File: src/rtl/pwm.sv
// Motor-speed PWM: 4-bit duty code -> fixed 15-step period, high for `result` steps.
// Latency: a duty change is latched at the period wrap and appears on speed_motor one clock later.
// Backpressure: none; `result` is sampled continuously and used only at the wrap.
//
// Ports:
//   clk          system clock, rising-edge active
//   rstN         asynchronous active-low reset
//   result[3:0]  duty code 0..15 (0 = always low, 15 = always high)
//   speed_motor  registered PWM drive
module pwm #(
  parameter int PRESCALE = 1
) (
  input  logic       clk,
  input  logic       rstN,
  input  logic [3:0] result,
  output logic       speed_motor
);

  localparam int PW = (PRESCALE > 1) ? $clog2(PRESCALE) : 1;
  localparam logic [PW-1:0] PRE_MAX = PW'(PRESCALE - 1);
  localparam logic [3:0] CNT_MAX = 4'd14;

  logic [PW-1:0] pre;
  logic [3:0]    cnt;
  logic [3:0]    duty_q;
  logic          tick;

  // With PRESCALE == 1, PRE_MAX is 0 and pre never leaves 0, so tick is
  // permanently asserted without needing a separate code path.
  assign tick = (pre == PRE_MAX);

  always_ff @(posedge clk or negedge rstN) begin
    if (!rstN) begin
      pre         <= '0;
      cnt         <= '0;
      duty_q      <= '0;
      speed_motor <= 1'b0;
    end else begin
      if (tick) begin
        pre <= '0;
      end else begin
        pre <= pre + PW'(1);
      end

      // The duty is only latched at the wrap, so a period is never cut short
      // or stretched by a mid-period code change.
      if (tick) begin
        if (cnt == CNT_MAX) begin
          cnt    <= '0;
          duty_q <= result;
        end else begin
          cnt <= cnt + 4'd1;
        end
      end

      // cnt tops out at 14, so a duty of 15 keeps the output high forever.
      speed_motor <= (cnt < duty_q);
    end
  end

endmodule

File: config.mk
export PLATFORM = ihp-sg13g2
export DESIGN_NAME = pwm
export DESIGN_NICKNAME = d
export VERILOG_FILES = /design/src/rtl/pwm.sv
export SDC_FILE = /design/constraint.sdc
export NUM_CORES = 1
export LEC_CHECK = 0
export ABC_AREA = 1
export BUFFER_PORTS_ARGS = -buffer_cell sg13g2_buf_2
export CAP_MARGIN = 10
export CORE_AREA = 20 20 83 86
export CTS_CLUSTER_DIAMETER = 120
export DETAILED_ROUTE_END_ITERATION = 8
export DIE_AREA = 0 0 103 106
export HOLD_SLACK_MARGIN = 0.02
export PLACE_DENSITY = 0.46
export SYNTH_ARGS = -nofsm -noshare
export SYNTH_HDL_FRONTEND = slang
export SYNTH_SLANG_ARGS = --single-unit
export TNS_END_PERCENT = 10
File: constraint.sdc
create_clock -name clk -period 1.04 [get_ports clk]
set_input_delay 0 -clock clk [delete_from_list [all_inputs] [get_ports clk]]
set_output_delay 0 -clock clk [all_outputs]
set_load 0.01 [all_outputs]
File: ihp-sg13g2_excerpts/config.mk
# From ihp-sg13g2/config.mk (excerpt)
# A value set with ?= is a default, which the design's own settings replace.
export DONT_USE_CELLS += \
sg13g2_lgcp_1 \
sg13g2_sighold \
sg13g2_slgcp_1 \
sg13g2_dfrbp_2
export IO_PLACER_V ?= Metal2
export IO_PLACER_H ?= Metal3
export CORE_MARGIN ?= 17.5
export PLACE_DENSITY ?= 0.65
export MIN_ROUTING_LAYER    ?= Metal2
export MAX_ROUTING_LAYER    ?= Metal5
File: ihp-sg13g2_excerpts/tech.lef
# From ihp-sg13g2/lef/sg13g2_tech.lef (excerpt)
LAYER Metal2
  TYPE ROUTING ;
  DIRECTION VERTICAL ;
  PITCH 0.48 ;
  WIDTH 0.20 ;
END Metal2
LAYER Metal3
  TYPE ROUTING ;
  DIRECTION HORIZONTAL ;
  PITCH 0.42 ;
  WIDTH 0.20 ;
END Metal3
LAYER Metal4
  TYPE ROUTING ;
  DIRECTION VERTICAL ;
  PITCH 0.48 ;
  WIDTH 0.20 ;
END Metal4
LAYER Metal5
  TYPE ROUTING ;
  DIRECTION HORIZONTAL ;
  PITCH 0.42 ;
  WIDTH 0.20 ;
END Metal5
# From ihp-sg13g2/lef/sg13g2_stdcell.lef (excerpt)
SITE CoreSite
  CLASS CORE ;
  SIZE 0.48 BY 3.78 ;
END CoreSite
File: ihp-sg13g2_excerpts/setRC.tcl
# From ihp-sg13g2/setRC.tcl (excerpt)
# kohm/um and pF/um, for estimates until the routed wires are extracted.
set_layer_rc -layer Metal2 -resistance 2.53519E-03 -capacitance 1.69121E-04
set_layer_rc -layer Metal3 -resistance 1.54329E-03 -capacitance 1.82832E-04
set_layer_rc -layer Metal4 -resistance 6.31424E-04 -capacitance 1.66454E-04
set_layer_rc -layer Metal5 -resistance 6.84051E-04 -capacitance 8.57431E-05
set_wire_rc -signal -resistance 2.07259E-03 -capacitance 1.73072E-04
set_wire_rc -clock -resistance 2.48603E-03 -capacitance 1.44812E-04
File: ihp-sg13g2_excerpts/cells.lib
/* An excerpt, not the whole library; the values are those that the flow read. Cells: for some kinds
   of gate, the type with the most total area after synthesis of run 1. Some cells of the worst
   setup path after layout of run 1 are included. Some of that path's arcs have their delay table,
   with only the index points near the path's slews and loads. The other tables are samples, cut to
   their first index points. Other cells, attributes and tables are omitted. */
/* ihp-sg13g2/lib/sg13g2_stdcell_typ_1p20V_25C.lib */
library (sg13g2_stdcell_typ_1p20V_25C) {
  delay_model : table_lookup;
  capacitive_load_unit (1,pf);
  leakage_power_unit : "1pW";
  time_unit : "1ns";
  voltage_unit : "1V";
  nom_temperature : 25;
  nom_voltage : 1.2;
  operating_conditions (sg13g2_stdcell_typ_1p20V_25C) {
    process : 1;
    temperature : 25;
    voltage : 1.2;
  }
  power_lut_template (POWER_7x7ds1) {
    variable_1 : input_transition_time;
    variable_2 : total_output_net_capacitance;
  }
  lu_table_template (TIMING_DELAY_7x7ds1) {
    variable_1 : input_net_transition;
    variable_2 : total_output_net_capacitance;
  }
  power_lut_template (passive_POWER_7x1ds1) {
    variable_1 : input_transition_time;
  }
  cell (sg13g2_buf_1) {
    area : 7.2576;
    pin (X) {
      direction : "output";
      function : "A";
      max_capacitance : 0.3;
      timing () {
        related_pin : "A";
        timing_sense : positive_unate;
        timing_type : combinational;
        cell_rise (TIMING_DELAY_7x7ds1) {
          index_1 ("0.0966, 0.174");
          index_2 ("0.001, 0.0234");
          values ( \
            "0.0829743, 0.149228", \
            "0.103788, 0.170779" \
          );
        }
      }
    }
    pin (A) {
      direction : "input";
      capacitance : 0.00226339;
    }
  }
  cell (sg13g2_dfrbpq_1) {
    area : 48.9888;
    cell_leakage_power : 510.516;
    pin (Q) {
      direction : "output";
      function : "IQ";
      max_capacitance : 0.3;
      timing () {
        related_pin : "CLK";
        timing_sense : non_unate;
        timing_type : rising_edge;
        cell_rise (TIMING_DELAY_7x7ds1) {
          index_1 ("0.0186, 0.0966");
          index_2 ("0.001, 0.0234, 0.039");
          values ( \
            "0.156312, 0.221556, 0.264872", \
            "0.193883, 0.259702, 0.303134" \
          );
        }
      }
    }
    pin (CLK) {
      direction : "input";
      capacitance : 0.00276968;
      internal_power () {
        rise_power (passive_POWER_7x1ds1) {
          index_1 ("0.0186, 0.0966, 0.174");
          values ( \
            "0.0110468, 0.0106605, 0.0106869" \
          );
        }
      }
    }
    pin (D) {
      direction : "input";
      capacitance : 0.00141962;
    }
    pin (RESET_B) {
      direction : "input";
      capacitance : 0.00508666;
    }
    ff (IQ,IQN) {
      clear : "RESET_B'";
      clocked_on : "CLK";
      next_state : "D";
    }
  }
  cell (sg13g2_inv_1) {
    area : 5.4432;
    cell_leakage_power : 63.0032;
    pin (Y) {
      direction : "output";
      function : "!(A)";
      max_capacitance : 0.3;
    }
    pin (A) {
      direction : "input";
      capacitance : 0.00286745;
    }
  }
  cell (sg13g2_nand2_1) {
    area : 7.2576;
    cell_leakage_power : 81.2456;
    pin (Y) {
      direction : "output";
      function : "!(A*B)";
      max_capacitance : 0.3;
      internal_power () {
        related_pin : "B";
        rise_power (POWER_7x7ds1) {
          index_1 ("0.0186, 0.0966, 0.174");
          index_2 ("0.001, 0.0234");
          values ( \
            "0.00191815, 0.00206323", \
            "0.00176814, 0.00192937", \
            "0.00188254, 0.00186873" \
          );
        }
      }
    }
    pin (A) {
      direction : "input";
      capacitance : 0.00288593;
    }
    pin (B) {
      direction : "input";
      capacitance : 0.00297812;
    }
  }
  cell (sg13g2_nand3_1) {
    area : 9.072;
    pin (Y) {
      direction : "output";
      function : "!(A*B*C)";
      max_capacitance : 0.3;
      timing () {
        related_pin : "B";
        timing_sense : negative_unate;
        timing_type : combinational;
        cell_fall (TIMING_DELAY_7x7ds1) {
          index_1 ("0.0966, 0.174");
          index_2 ("0.001, 0.0234");
          values ( \
            "0.0793009, 0.223065", \
            "0.0964369, 0.254611" \
          );
        }
      }
    }
    pin (A) {
      direction : "input";
      capacitance : 0.00287977;
    }
    pin (B) {
      direction : "input";
      capacitance : 0.00300949;
    }
    pin (C) {
      direction : "input";
      capacitance : 0.00297917;
    }
  }
  cell (sg13g2_nor2_1) {
    area : 7.2576;
    cell_leakage_power : 82.9235;
    pin (Y) {
      direction : "output";
      function : "!(A+B)";
      max_capacitance : 0.3;
    }
    pin (A) {
      direction : "input";
      capacitance : 0.00304068;
    }
    pin (B) {
      direction : "input";
      capacitance : 0.00291906;
    }
  }
  cell (sg13g2_nor2_2) {
    area : 10.8864;
    pin (Y) {
      direction : "output";
      function : "!(A+B)";
      max_capacitance : 0.3;
      timing () {
        related_pin : "B";
        timing_sense : negative_unate;
        timing_type : combinational;
        cell_rise (TIMING_DELAY_7x7ds1) {
          index_1 ("0.0966, 0.174, 0.3294");
          index_2 ("0.001, 0.0234, 0.039");
          values ( \
            "0.0515849, 0.133242, 0.179925", \
            "0.062146, 0.161613, 0.212425", \
            "0.0767924, 0.204997, 0.266687" \
          );
        }
      }
    }
    pin (A) {
      direction : "input";
      capacitance : 0.00580332;
    }
    pin (B) {
      direction : "input";
      capacitance : 0.00560432;
    }
  }
  cell (sg13g2_o21ai_1) {
    area : 9.072;
    cell_leakage_power : 126.64;
    pin (Y) {
      direction : "output";
      function : "!((A1+A2)*B1)";
      max_capacitance : 0.3;
    }
    pin (A1) {
      direction : "input";
      capacitance : 0.00337155;
    }
    pin (A2) {
      direction : "input";
      capacitance : 0.0033406;
    }
    pin (B1) {
      direction : "input";
      capacitance : 0.00320963;
    }
  }
}
The excerpt's cells in the synthesized netlist of run 1 --
Cells by type:
- dfrbpq_1 | number 9, total area 440.9 um^2
- nand2_1 | number 12, total area 87.1 um^2
- o21ai_1 | number 5, total area 45.4 um^2
- inv_1 | number 8, total area 43.5 um^2
- nor2_1 | number 6, total area 43.5 um^2
- nor2_2 | number 1, total area 10.9 um^2
- nand3_1 | number 1, total area 9.1 um^2
- types not in the excerpt (3) | number 6, total area 70.8 um^2
- all cells | number 48, total area 751.2 um^2

Slew, load and delay along the final worst setup path of run 1 --
Loads are pin plus wire capacitance. Wire resistance can move a delay away from a plain table lookup.
Start of the path: path type register -> register, clock arrival at the launching flip-flop 0.1575 ns
Arc by arc:
- dfrbpq_1 | pins CLK to Q, transitions rise to rise, input wire delay 0.0000 ns, input slew 0.0539 ns, fanout 5, load capacitance 0.0265 pF, cell delay 0.2472 ns
- nand3_1 | pins B to Y, transitions rise to fall, input wire delay 0.0002 ns, input slew 0.1132 ns, fanout 2, load capacitance 0.0091 pF, cell delay 0.1360 ns
- nor2_2 | pins B to Y, transitions fall to rise, input wire delay 0.0001 ns, input slew 0.1055 ns, fanout 8, load capacitance 0.0365 pF, cell delay 0.1758 ns
- buf_1 | pins A to X, transitions rise to rise, input wire delay 0.0004 ns, input slew 0.1686 ns, fanout 2, load capacitance 0.0076 pF, cell delay 0.1222 ns
- nand2_1 | pins A to Y, transitions rise to fall, input wire delay 0.0000 ns, input slew 0.0445 ns, fanout 1, load capacitance 0.0040 pF, cell delay 0.0509 ns
- o21ai_1 | pins B1 to Y, transitions fall to rise, input wire delay 0.0000 ns, input slew 0.0384 ns, fanout 1, load capacitance 0.0021 pF, cell delay 0.0362 ns
End of the path: data arrival time 0.9266 ns, data required time 1.0776 ns, setup slack 0.1510 ns

==> results of run 1 <==
[power breakdown]
group / internal, mW / switching (mW)
Clock: 0.0602 / 0.0756
Sequential: 0.462 / 0.00293
Combinational: 0.0203 / 0.0143
Total: 0.543 / 0.0929
[worst paths after layout]
path	endpoint	cells after the start
setup / recovery	duty_q[0]$_DFFE_PN0P_	5
hold / removal	cnt[0]$_DFF_PN0_	1
setup reg to reg	duty_q[0]$_DFFE_PN0P_	5
hold reg to reg	duty_q[0]$_DFFE_PN0P_	2
max in group asynchronous	duty_q[1]$_DFFE_PN0P_	2
min in group clk	duty_q[0]$_DFFE_PN0P_	2
[Yosys cell counts (all sizes together)]
| cell | instances |
|---|---|
| a21oi | 2 |
| dfrbpq | 9 |
| inv | 8 |
| nand2 | 12 |
| nand3 | 1 |
| nor2 | 7 |
| nor3 | 1 |
| o21ai | 5 |
| xor2 | 3 |
[metrics by stage]
step	hold slack, ns	cells	total power, mW	area [sq um]	utilization (%)
4_1_cts	0.0419	64	0.642	918	24.3
2_1_floorplan	0.0970	48	0.482	751	-
6_report	0.0437	64	0.636	918	24.3
5_1_grt	0.0380	64	0.660	918	24.3
3_5_place_dp	0.168	56	0.497	820	21.7
3_3_place_gp	0.168	56	0.497	820	21.7
[flip-flops by register name (all words and copies together), names as in the netlist]
| register | flops |
|---|---|
| cnt | 4 |
| speed_motor | 1 |
| duty_q | 4 |
[area by class of cell]
type | count | area share (%)
Sequential cell | 9 | 48.0
Multi-Input combinational cell | 31 | 29.1
Timing Repair Buffer | 12 | 14.6
Inverter | 8 | 4.74
Clock buffer | 3 | 2.96
Clock inverter | 1 | 0.593
[timing repair]
item | 4_1_cts | 5_1_grt
hold endpoints to repair | 4 | 0
hold buffers | 4 | 0
setup endpoints to repair | 0 | 0
gates resized for setup | 0 | 0
[worst register-to-register path, delay by kind of cell (launching register included)]
family	cells	stage delay, ns
and+or+nand+nor	3	0.37
DFF	1	0.25
AOI/OAI and AO/OA	1	0.04
buffers and inverters	1	0.12
[cell families after synthesis]
kind of cell / count (synthesis) / synth area share [%]
AOI/OAI and AO/OA: 7 / 8.45
xor gates and xnor gates: 3 / 5.80
buffers and inverters: 8 / 5.80
and+or+nand+nor: 21 / 21.3
DFF: 9 / 58.7
[metal layers]
| metal | global-route usage (%) | wire (microns) | up-vias |
|---|---|---|---|
| Metal1 | - | - | 186 |
| Metal2 | 4.64 | 669 | 135 |
| Metal4 | 0 | 0 | 0 |
| Metal3 | 3.13 | 544 | 0 |
| Metal5 | 0 | 0 | - |
==> reports/metrics.csv, run 1 <==
metric,value,unit
wire per inst,19.0,microns
RSZ-0062 raised after global routing,no,
die footprint,10900,sq um
Ant. Diodes,0,
status,completed,
dpl hpwl,934,microns
Pwr Density,692,nW/um^2
leading area contributor after synthesis,dfrbpq_1,
Worst Clk Skew,0.000497,ns
final worst slack,0.151,ns
Clock transition at path regs,0.05,ns
largest net degree at the start of global routing,9,
mean post-synth cell area,15.6,sq um
drt via density,5.02,
Via Count,321,
fmax,1120,MHz
Mapped Area,751,sq um
buffer and inverter count on the worst path,1,
Max Cap Viol,0,
critical path's slowest cell,dfrbpq_1,
CP startpoint kind,register,
DRC,0,
r2r setup slk,0.15,ns
clk sinks,9,
critical path arrival,0.93,ns
Final Setup Violations,0,
Final Cycle Share,85.5,%
Setup WS pre-CTS,0.171,ns
CTS Buffer Depth,2,
WP data required,1.08,ns
Final Max Tran Viols,0,
gr ovfl total,0,
Synthesized Nets,54,
antenna violation net count after detailed routing,0,
area grow syn2layout,22.2,%
Worst-Skew Late Latency,0.16,ns
first-pass GRT wire length,2110,microns
TritonCTS Buffers,3,
clock root buffer master,buf_2,
final hold violations,0,
drt pass-1 iters,2,
Worst path max stage delay,0.25,ns
Yosys cell types,10,
Max H-tree Level,1,
Setup TNS Final,0,ns
total track usage,1.89,%
critical path peak fanout,8,
multi-input logic area,267,sq um
max-fanout violation count,0,
"commonest non-fill, non-tap cell in the layout",nand2_1,
Port Buf Inserts,6,
register area share after synthesis,58.7,%
GP Congestion,0.470,
# Post-CTS Setup Buffers,0,
final wirelength,1210,microns
Yosys reg bits,9,
Initial Utilization,19.9,%
actual slew at the worst max-slew pin,0.169,ns
die width,103,microns
share of cells above drive strength 1,15.6,%
Tightest Hold Check Type,in2async,
register area,441,sq um
fin crit period,0.889,ns
Die Span Y,106,microns
antenna violations before repair,0,
most frequent cells in the layout,"12 x nand2_1, 9 x inv_1, 9 x buf_2, 9 x dfrbpq_1, 6 x nor2_1",
"CP delay by family, top",simple AND/OR/NAND/NOR gates,
# Taps,0,
Worst setup EP type,register,
CTS tree,built,
vias in the first global route,369,
row cnt,16,
Area contributors post-synth,"dfrbpq_1 59%, nand2_1 12%, o21ai_1 6.0%, inv_1 5.8%, nor2_1 5.8%",
Initial DRC Count,1,
critical path class,reg2reg,
worst vdd ir,7050,uV
crit path cell chain,"nand3_1, nor2_2, buf_1, nand2_1, o21ai_1",
gate count of the mapped netlist,48,
crit path from,cnt[2]$_DFF_PN0_,
I/O Pins,7,
core area,3770,sq um
Filler cells,274,
synthesis warning total,1,
reg-to-reg startpoint,cnt[2]$_DFF_PN0_,
Leakage,180,nW
nets@finish,71,
worst rel slew slack,93.3,%
share of the synthesized area in the top cell type,58.7,%
Note: power is estimated with default switching activity, not from simulation.
==> inputs of run 2 (changes only) <==
--- a/config.mk
+++ b/config.mk
@@ -9,11 +9,11 @@
 export BUFFER_PORTS_ARGS = -buffer_cell sg13g2_buf_2
 export CAP_MARGIN = 10
 export CORE_AREA = 20 20 83 86
-export CTS_CLUSTER_DIAMETER = 120
+export CTS_CLUSTER_DIAMETER = 100
 export DETAILED_ROUTE_END_ITERATION = 8
 export DIE_AREA = 0 0 103 106
 export HOLD_SLACK_MARGIN = 0.02
-export PLACE_DENSITY = 0.46
+export PLACE_DENSITY = 0.48
 export SYNTH_ARGS = -nofsm -noshare
 export SYNTH_HDL_FRONTEND = slang
 export SYNTH_SLANG_ARGS = --single-unit
==> constraint.sdc (replaced) <==
create_clock -name clk -period 0.8 [get_ports clk]
set_input_delay 0 -clock clk [delete_from_list [all_inputs] [get_ports clk]]
set_output_delay 0 -clock clk [all_outputs]
set_load 0.01 [all_outputs]
==> reports/metrics.csv, run 2 (synthesis results as in run 1) <==
metric,value,unit
antenna violations before repair,0,
Setup TNS Final,0,ns
fin crit period,0.750,ns
max-fanout violation count,0,
Ant. Diodes,0,
Worst setup EP type,register,
# Post-CTS Setup Buffers,0,
critical path arrival,0.78,ns
GP Congestion,0.477,
vias in the first global route,337,
Via Count,317,
Worst-Skew Late Latency,0.15,ns
dpl cells,60,
Initial Utilization,19.9,%
area grow syn2layout,28.5,%
critical path class,reg2reg,
worst hold slack,0.311,ns
CTS tree,built,
actual slew at the worst max-slew pin,0.122,ns
Initial DRC Count,7,
gr ovfl total,0,
die footprint,10900,sq um
Layout Cells excl Fill,69,
Pwr Density,861,nW/um^2
row cnt,16,
Worst path max stage delay,0.19,ns
largest registers,"cnt x4, duty_q x4, speed_motor x1",
CP startpoint kind,register,
crit path cell chain,"nand3_1, nor2_2, buf_1, nand2_1, o21ai_1",
# Taps,0,
drt pass-1 iters,2,
largest net degree at the start of global routing,9,
Final Setup Violations,0,
clk sinks,9,
antenna violation net count after detailed routing,0,
Worst Clk Skew,0.000488,ns
sequential power share,72.6,%
Switching Share,14.8,%
Power Total,0.831,mW
Tightest Hold Check Type,reg2reg,
dpl hpwl,931,microns
clock share of power,21.6,%
WP data required,0.83,ns
"commonest non-fill, non-tap cell in the layout",nand2_1,
wire per inst,17.2,microns
Setup WS pre-CTS,0.0658,ns
final worst slack,0.0502,ns
Max Cap Viol,0,
Port Buf Inserts,6,
worst rel slew slack,95.1,%
TritonCTS Buffers,3,
Die Span Y,106,microns
fmax,1330,MHz
final wirelength,1190,microns
CTS Buffer Depth,2,
Filler cells,263,
Sw Pwr,0.123,mW
DP Area,851,sq um
register area,441,sq um
post-route cell area,965,sq um
most frequent cells in the layout,"12 x nand2_1, 10 x buf_2, 9 x inv_1, 9 x dfrbpq_1, 6 x nor2_1",
DRC,0,
first-pass GRT wire length,1980,microns
nets@finish,76,
RSZ-0062 raised after global routing,yes,
critical path peak fanout,4,
die width,103,microns
Final Max Tran Viols,0,
Final Core Density,25.6,%
worst vdd ir,2530,uV
Final Cycle Share,93.7,%
status,completed,
Clock transition at path regs,0.06,ns
combinational power share,5.8,%
final hold violations,0,
Leakage,179,nW
total track usage,1.77,%
core area,3770,sq um
Max H-tree Level,1,
multi-input logic area,267,sq um
critical path's slowest cell,dfrbpq_1,
clock root buffer master,buf_2,
I/O Pins,7,
share of cells above drive strength 1,15.9,%
drt via density,4.59,
internal power,0.708,mW
[run 2: cell types whose count changed in the layout (fill, tap and decap cells not counted)]
cell | before | now
buf_1 | 2 | 5
buf_2 | 9 | 10
dlygate4sd3_1 | 4 | 5
[run 2: repair_timing]
item | CTS | global route
gates resized for setup | 0 | 0
hold buffers | 5 | 0
setup endpoints to repair | 0 | 4
endpoints found under the hold margin | 5 | 0
[run 2: power by group through the flow]
stage	combinational, mW	clock [mW]	sequential [mW]
floorplan	0.0137	0	0.613
global placement	0.0341	0	0.613
detailed placement	0.0342	0	0.613
CTS	0.0493	0.190	0.603
global route	0.0542	0.207	0.603
finish	0.0485	0.179	0.603
[run 2: cell type report]
class,instances,area share (%)
inverter,8,4.51
timing repair buffer,17,18.8
multi-input combinational,31,27.6
clock buffer,3,2.82
clock inverter,1,0.564
sequential,9,45.7
[run 2: metal layers]
layer / routed length [microns] / part of all wire (%) / GRT usage, % / up-vias
Metal1: - / - / - / 195
Metal2: 557 / 47 / 3.63 / 122
Metal3: 629 / 53 / 3.46 / 0
Metal4: 0 / 0 / 0 / 0
Metal5: 0 / 0 / 0 / -
[run 2: critical path: cells and delay by family (launching register included)]
family / cells / cell delay, ns
flops: 1 / 0.19
compound gates: 1 / 0.05
simple gates: 3 / 0.26
buf+inv: 1 / 0.12
[run 2: path summary, 6_finish.rpt]
check	from	to	slack (ns)	cells after the start
worst max-delay path	cnt[3]$_DFF_PN0_	duty_q[1]$_DFFE_PN0P_	0.05	5
worst min-delay path	duty_q[0]$_DFFE_PN0P_	duty_q[0]$_DFFE_PN0P_	0.31	2
min in group asynchronous	rstN	duty_q[2]$_DFFE_PN0P_	0.36	2
worst min register to register	duty_q[0]$_DFFE_PN0P_	duty_q[0]$_DFFE_PN0P_	0.31	2
worst max register to register	cnt[3]$_DFF_PN0_	duty_q[1]$_DFFE_PN0P_	0.05	5
max in group asynchronous	rstN	cnt[1]$_DFF_PN0_	0.24	3
==> inputs of run 3 (changes only) <==
--- a/config.mk
+++ b/config.mk
@@ -5,15 +5,15 @@
 export SDC_FILE = /design/constraint.sdc
 export NUM_CORES = 1
 export LEC_CHECK = 0
-export ABC_AREA = 1
 export BUFFER_PORTS_ARGS = -buffer_cell sg13g2_buf_2
 export CAP_MARGIN = 10
 export CORE_AREA = 20 20 83 86
 export CTS_CLUSTER_DIAMETER = 100
+export CTS_CLUSTER_SIZE = 6
 export DETAILED_ROUTE_END_ITERATION = 8
 export DIE_AREA = 0 0 103 106
 export HOLD_SLACK_MARGIN = 0.02
-export PLACE_DENSITY = 0.48
+export PLACE_DENSITY = 0.47
 export SYNTH_ARGS = -nofsm -noshare
 export SYNTH_HDL_FRONTEND = slang
 export SYNTH_SLANG_ARGS = --single-unit
==> reports/metrics.csv, run 3 <==
metric,value,unit
drt pass-1 iters,4,
final worst slack,0.0221,ns
status,completed,
Worst path max stage delay,0.20,ns
buffer and inverter count on the worst path,0,
Yosys reg bits,9,
worst vdd ir,4420,uV
Setup TNS Final,0,ns
total track usage,1.82,%
share of cells above drive strength 1,19.4,%
Tightest Hold Check Type,in2reg,
Ant. Diodes,0,
vias in the first global route,323,
CTS Buffer Depth,2,
Die Span Y,106,microns
wire per inst,19.2,microns
fmax,1290,MHz
Post-synth top cells,"9 x dfrbpq_1, 7 x o21ai_1, 4 x inv_1, 4 x nand2_1, 3 x nand2b_1",
Synthesized Nets,47,
Via Count,326,
clock root buffer master,buf_2,
antenna violations before repair,0,
RSZ-0062 raised after global routing,yes,
"Primary FF master, synth",dfrbpq_1,
max-fanout violation count,0,
WP data required,0.85,ns
register area share after synthesis,60.0,%
TritonCTS Buffers,3,
critical path's slowest cell,dfrbpq_2,
worst rel slew slack,94.1,%
Layout Cells excl Fill,62,
dpl hpwl,949,microns
die footprint,10900,sq um
fin crit period,0.778,ns
CTS tree,built,
Clock transition at path regs,0.05,ns
# Taps,0,
Mapped Area,735,sq um
I/O Pins,7,
leading area contributor after synthesis,dfrbpq_1,
Final Core Density,24.7,%
synthesis warning total,1,
critical path class,reg2reg,
final wirelength,1190,microns
row cnt,16,
Leakage,180,nW
largest net degree at the start of global routing,7,
"commonest non-fill, non-tap cell in the layout",buf_2,
"CP delay by family, top",simple AND/OR/NAND/NOR gates,
drt via density,5.26,
Area contributors post-synth,"dfrbpq_1 60%, o21ai_1 8.6%, mux2_1 4.9%, nand2_1 4.0%, nand2b_1 3.7%",
Max Cap Viol,0,
worst hold slack,0.0288,ns
share of the synthesized area in the top cell type,60.0,%
Worst Clk Skew,0.00355,ns
CP startpoint kind,register,
final hold violations,0,
area grow syn2layout,26.9,%
critical path arrival,0.83,ns
most frequent cell after synthesis,dfrbpq_1,
largest registers,"cnt x4, duty_q x4, speed_motor x1",
most frequent cells in the layout,"9 x buf_2, 8 x buf_1, 7 x o21ai_1, 7 x dfrbpq_1, 5 x inv_1",
gate count of the mapped netlist,41,
Setup WS pre-CTS,0.0212,ns
antenna violation net count after detailed routing,0,
nets@finish,69,
Pwr Density,873,nW/um^2
GP Congestion,0.473,
Max H-tree Level,1,
Worst-Skew Late Latency,0.16,ns
Worst setup EP type,register,
Final Max Tran Viols,0,
mean post-synth cell area,17.9,sq um
DRC,0,
Port Buf Inserts,6,
crit path cell chain,"nand3_1, nor2_2, mux2_1",
Initial DRC Count,29,
critical path peak fanout,6,
die width,103,microns
actual slew at the worst max-slew pin,0.149,ns
dpl cells,52,
Initial Utilization,19.5,%
Yosys cell types,15,
gr ovfl total,0,
first-pass GRT wire length,1880,microns
Final Cycle Share,97.2,%
clk sinks,9,
core area,3770,sq um
Final Setup Violations,0,
## run 3: cell types whose count changed after synthesis, moves of 2 or more
cell and change:
inv_1 -4, mux2_1 +2, nand2_1 -8, nand2b_1 +3
nor2_1 -5, nor2b_1 +2, o21ai_1 +2, xor2_1 -3
## run 3: kinds of logic after synthesis
logic type	after synthesis	synth area share (%)
AND/OR/NAND/NOR	16	18.8
flip-flops	9	60.0
AO/OA/AOI/OAI	10	13.3
buffers and inverters	4	2.96
multiplexers	2	4.94
## run 3: metal layers
| metal | global-route usage, % | up-vias | wire length (microns) |
|---|---|---|---|
| Metal1 | - | 190 | - |
| Metal2 | 3.82 | 132 | 559 |
| Metal4 | 0 | 0 | 11 |
| Metal5 | 0 | - | 0 |
| Metal3 | 3.49 | 4 | 621 |
## run 3: stage by stage
step	power (mW)	area, sq um
after detailed placement	0.644	826
after floorplan	0.625	735
final	0.814	933
after global routing	0.842	933
after CTS	0.815	891
after global placement	0.644	826
## run 3: worst paths after layout
check / startpoint / endpoint / slack, ns / cells past startpoint
setup / recovery: cnt[1]$_DFF_PN0_ / duty_q[1]$_DFFE_PN0P_ / 0.02 / 3
setup reg to reg: cnt[1]$_DFF_PN0_ / duty_q[1]$_DFFE_PN0P_ / 0.02 / 3
hold reg to reg: duty_q[0]$_DFFE_PN0P_ / duty_q[0]$_DFFE_PN0P_ / 0.33 / 1
max in group asynchronous: rstN / duty_q[3]$_DFFE_PN0P_ / 0.53 / 2
hold / removal: result[0] / duty_q[0]$_DFFE_PN0P_ / 0.03 / 2
min in group asynchronous: rstN / cnt[1]$_DFF_PN0_ / 0.05 / 1
## run 3: power breakdown
| part | switching (mW) | internal, mW |
|---|---|---|
| clock | 0.0912 | 0.0780 |
| combinational | 0.0154 | 0.0234 |
| sequential | 0.00399 | 0.602 |
| total | 0.111 | 0.703 |
## run 3: timing repair
action                                  4_1_cts  5_1_grt
hold buffers                                  2        1
resized for setup                             0        2
endpoints found under the hold margin         2        1
endpoints found under the setup margin        0        5
setup buffers                                 0        3
## run 3: layout make-up
type / count / area, sq um
Clock buffer: 3 / 27.2
Clock inverter: 1 / 5.44
Fill cell: 275 / 2840
Inverter: 4 / 21.8
Multi-Input combinational cell: 28 / 272
Sequential cell: 9 / 445
Timing Repair Buffer: 17 / 161
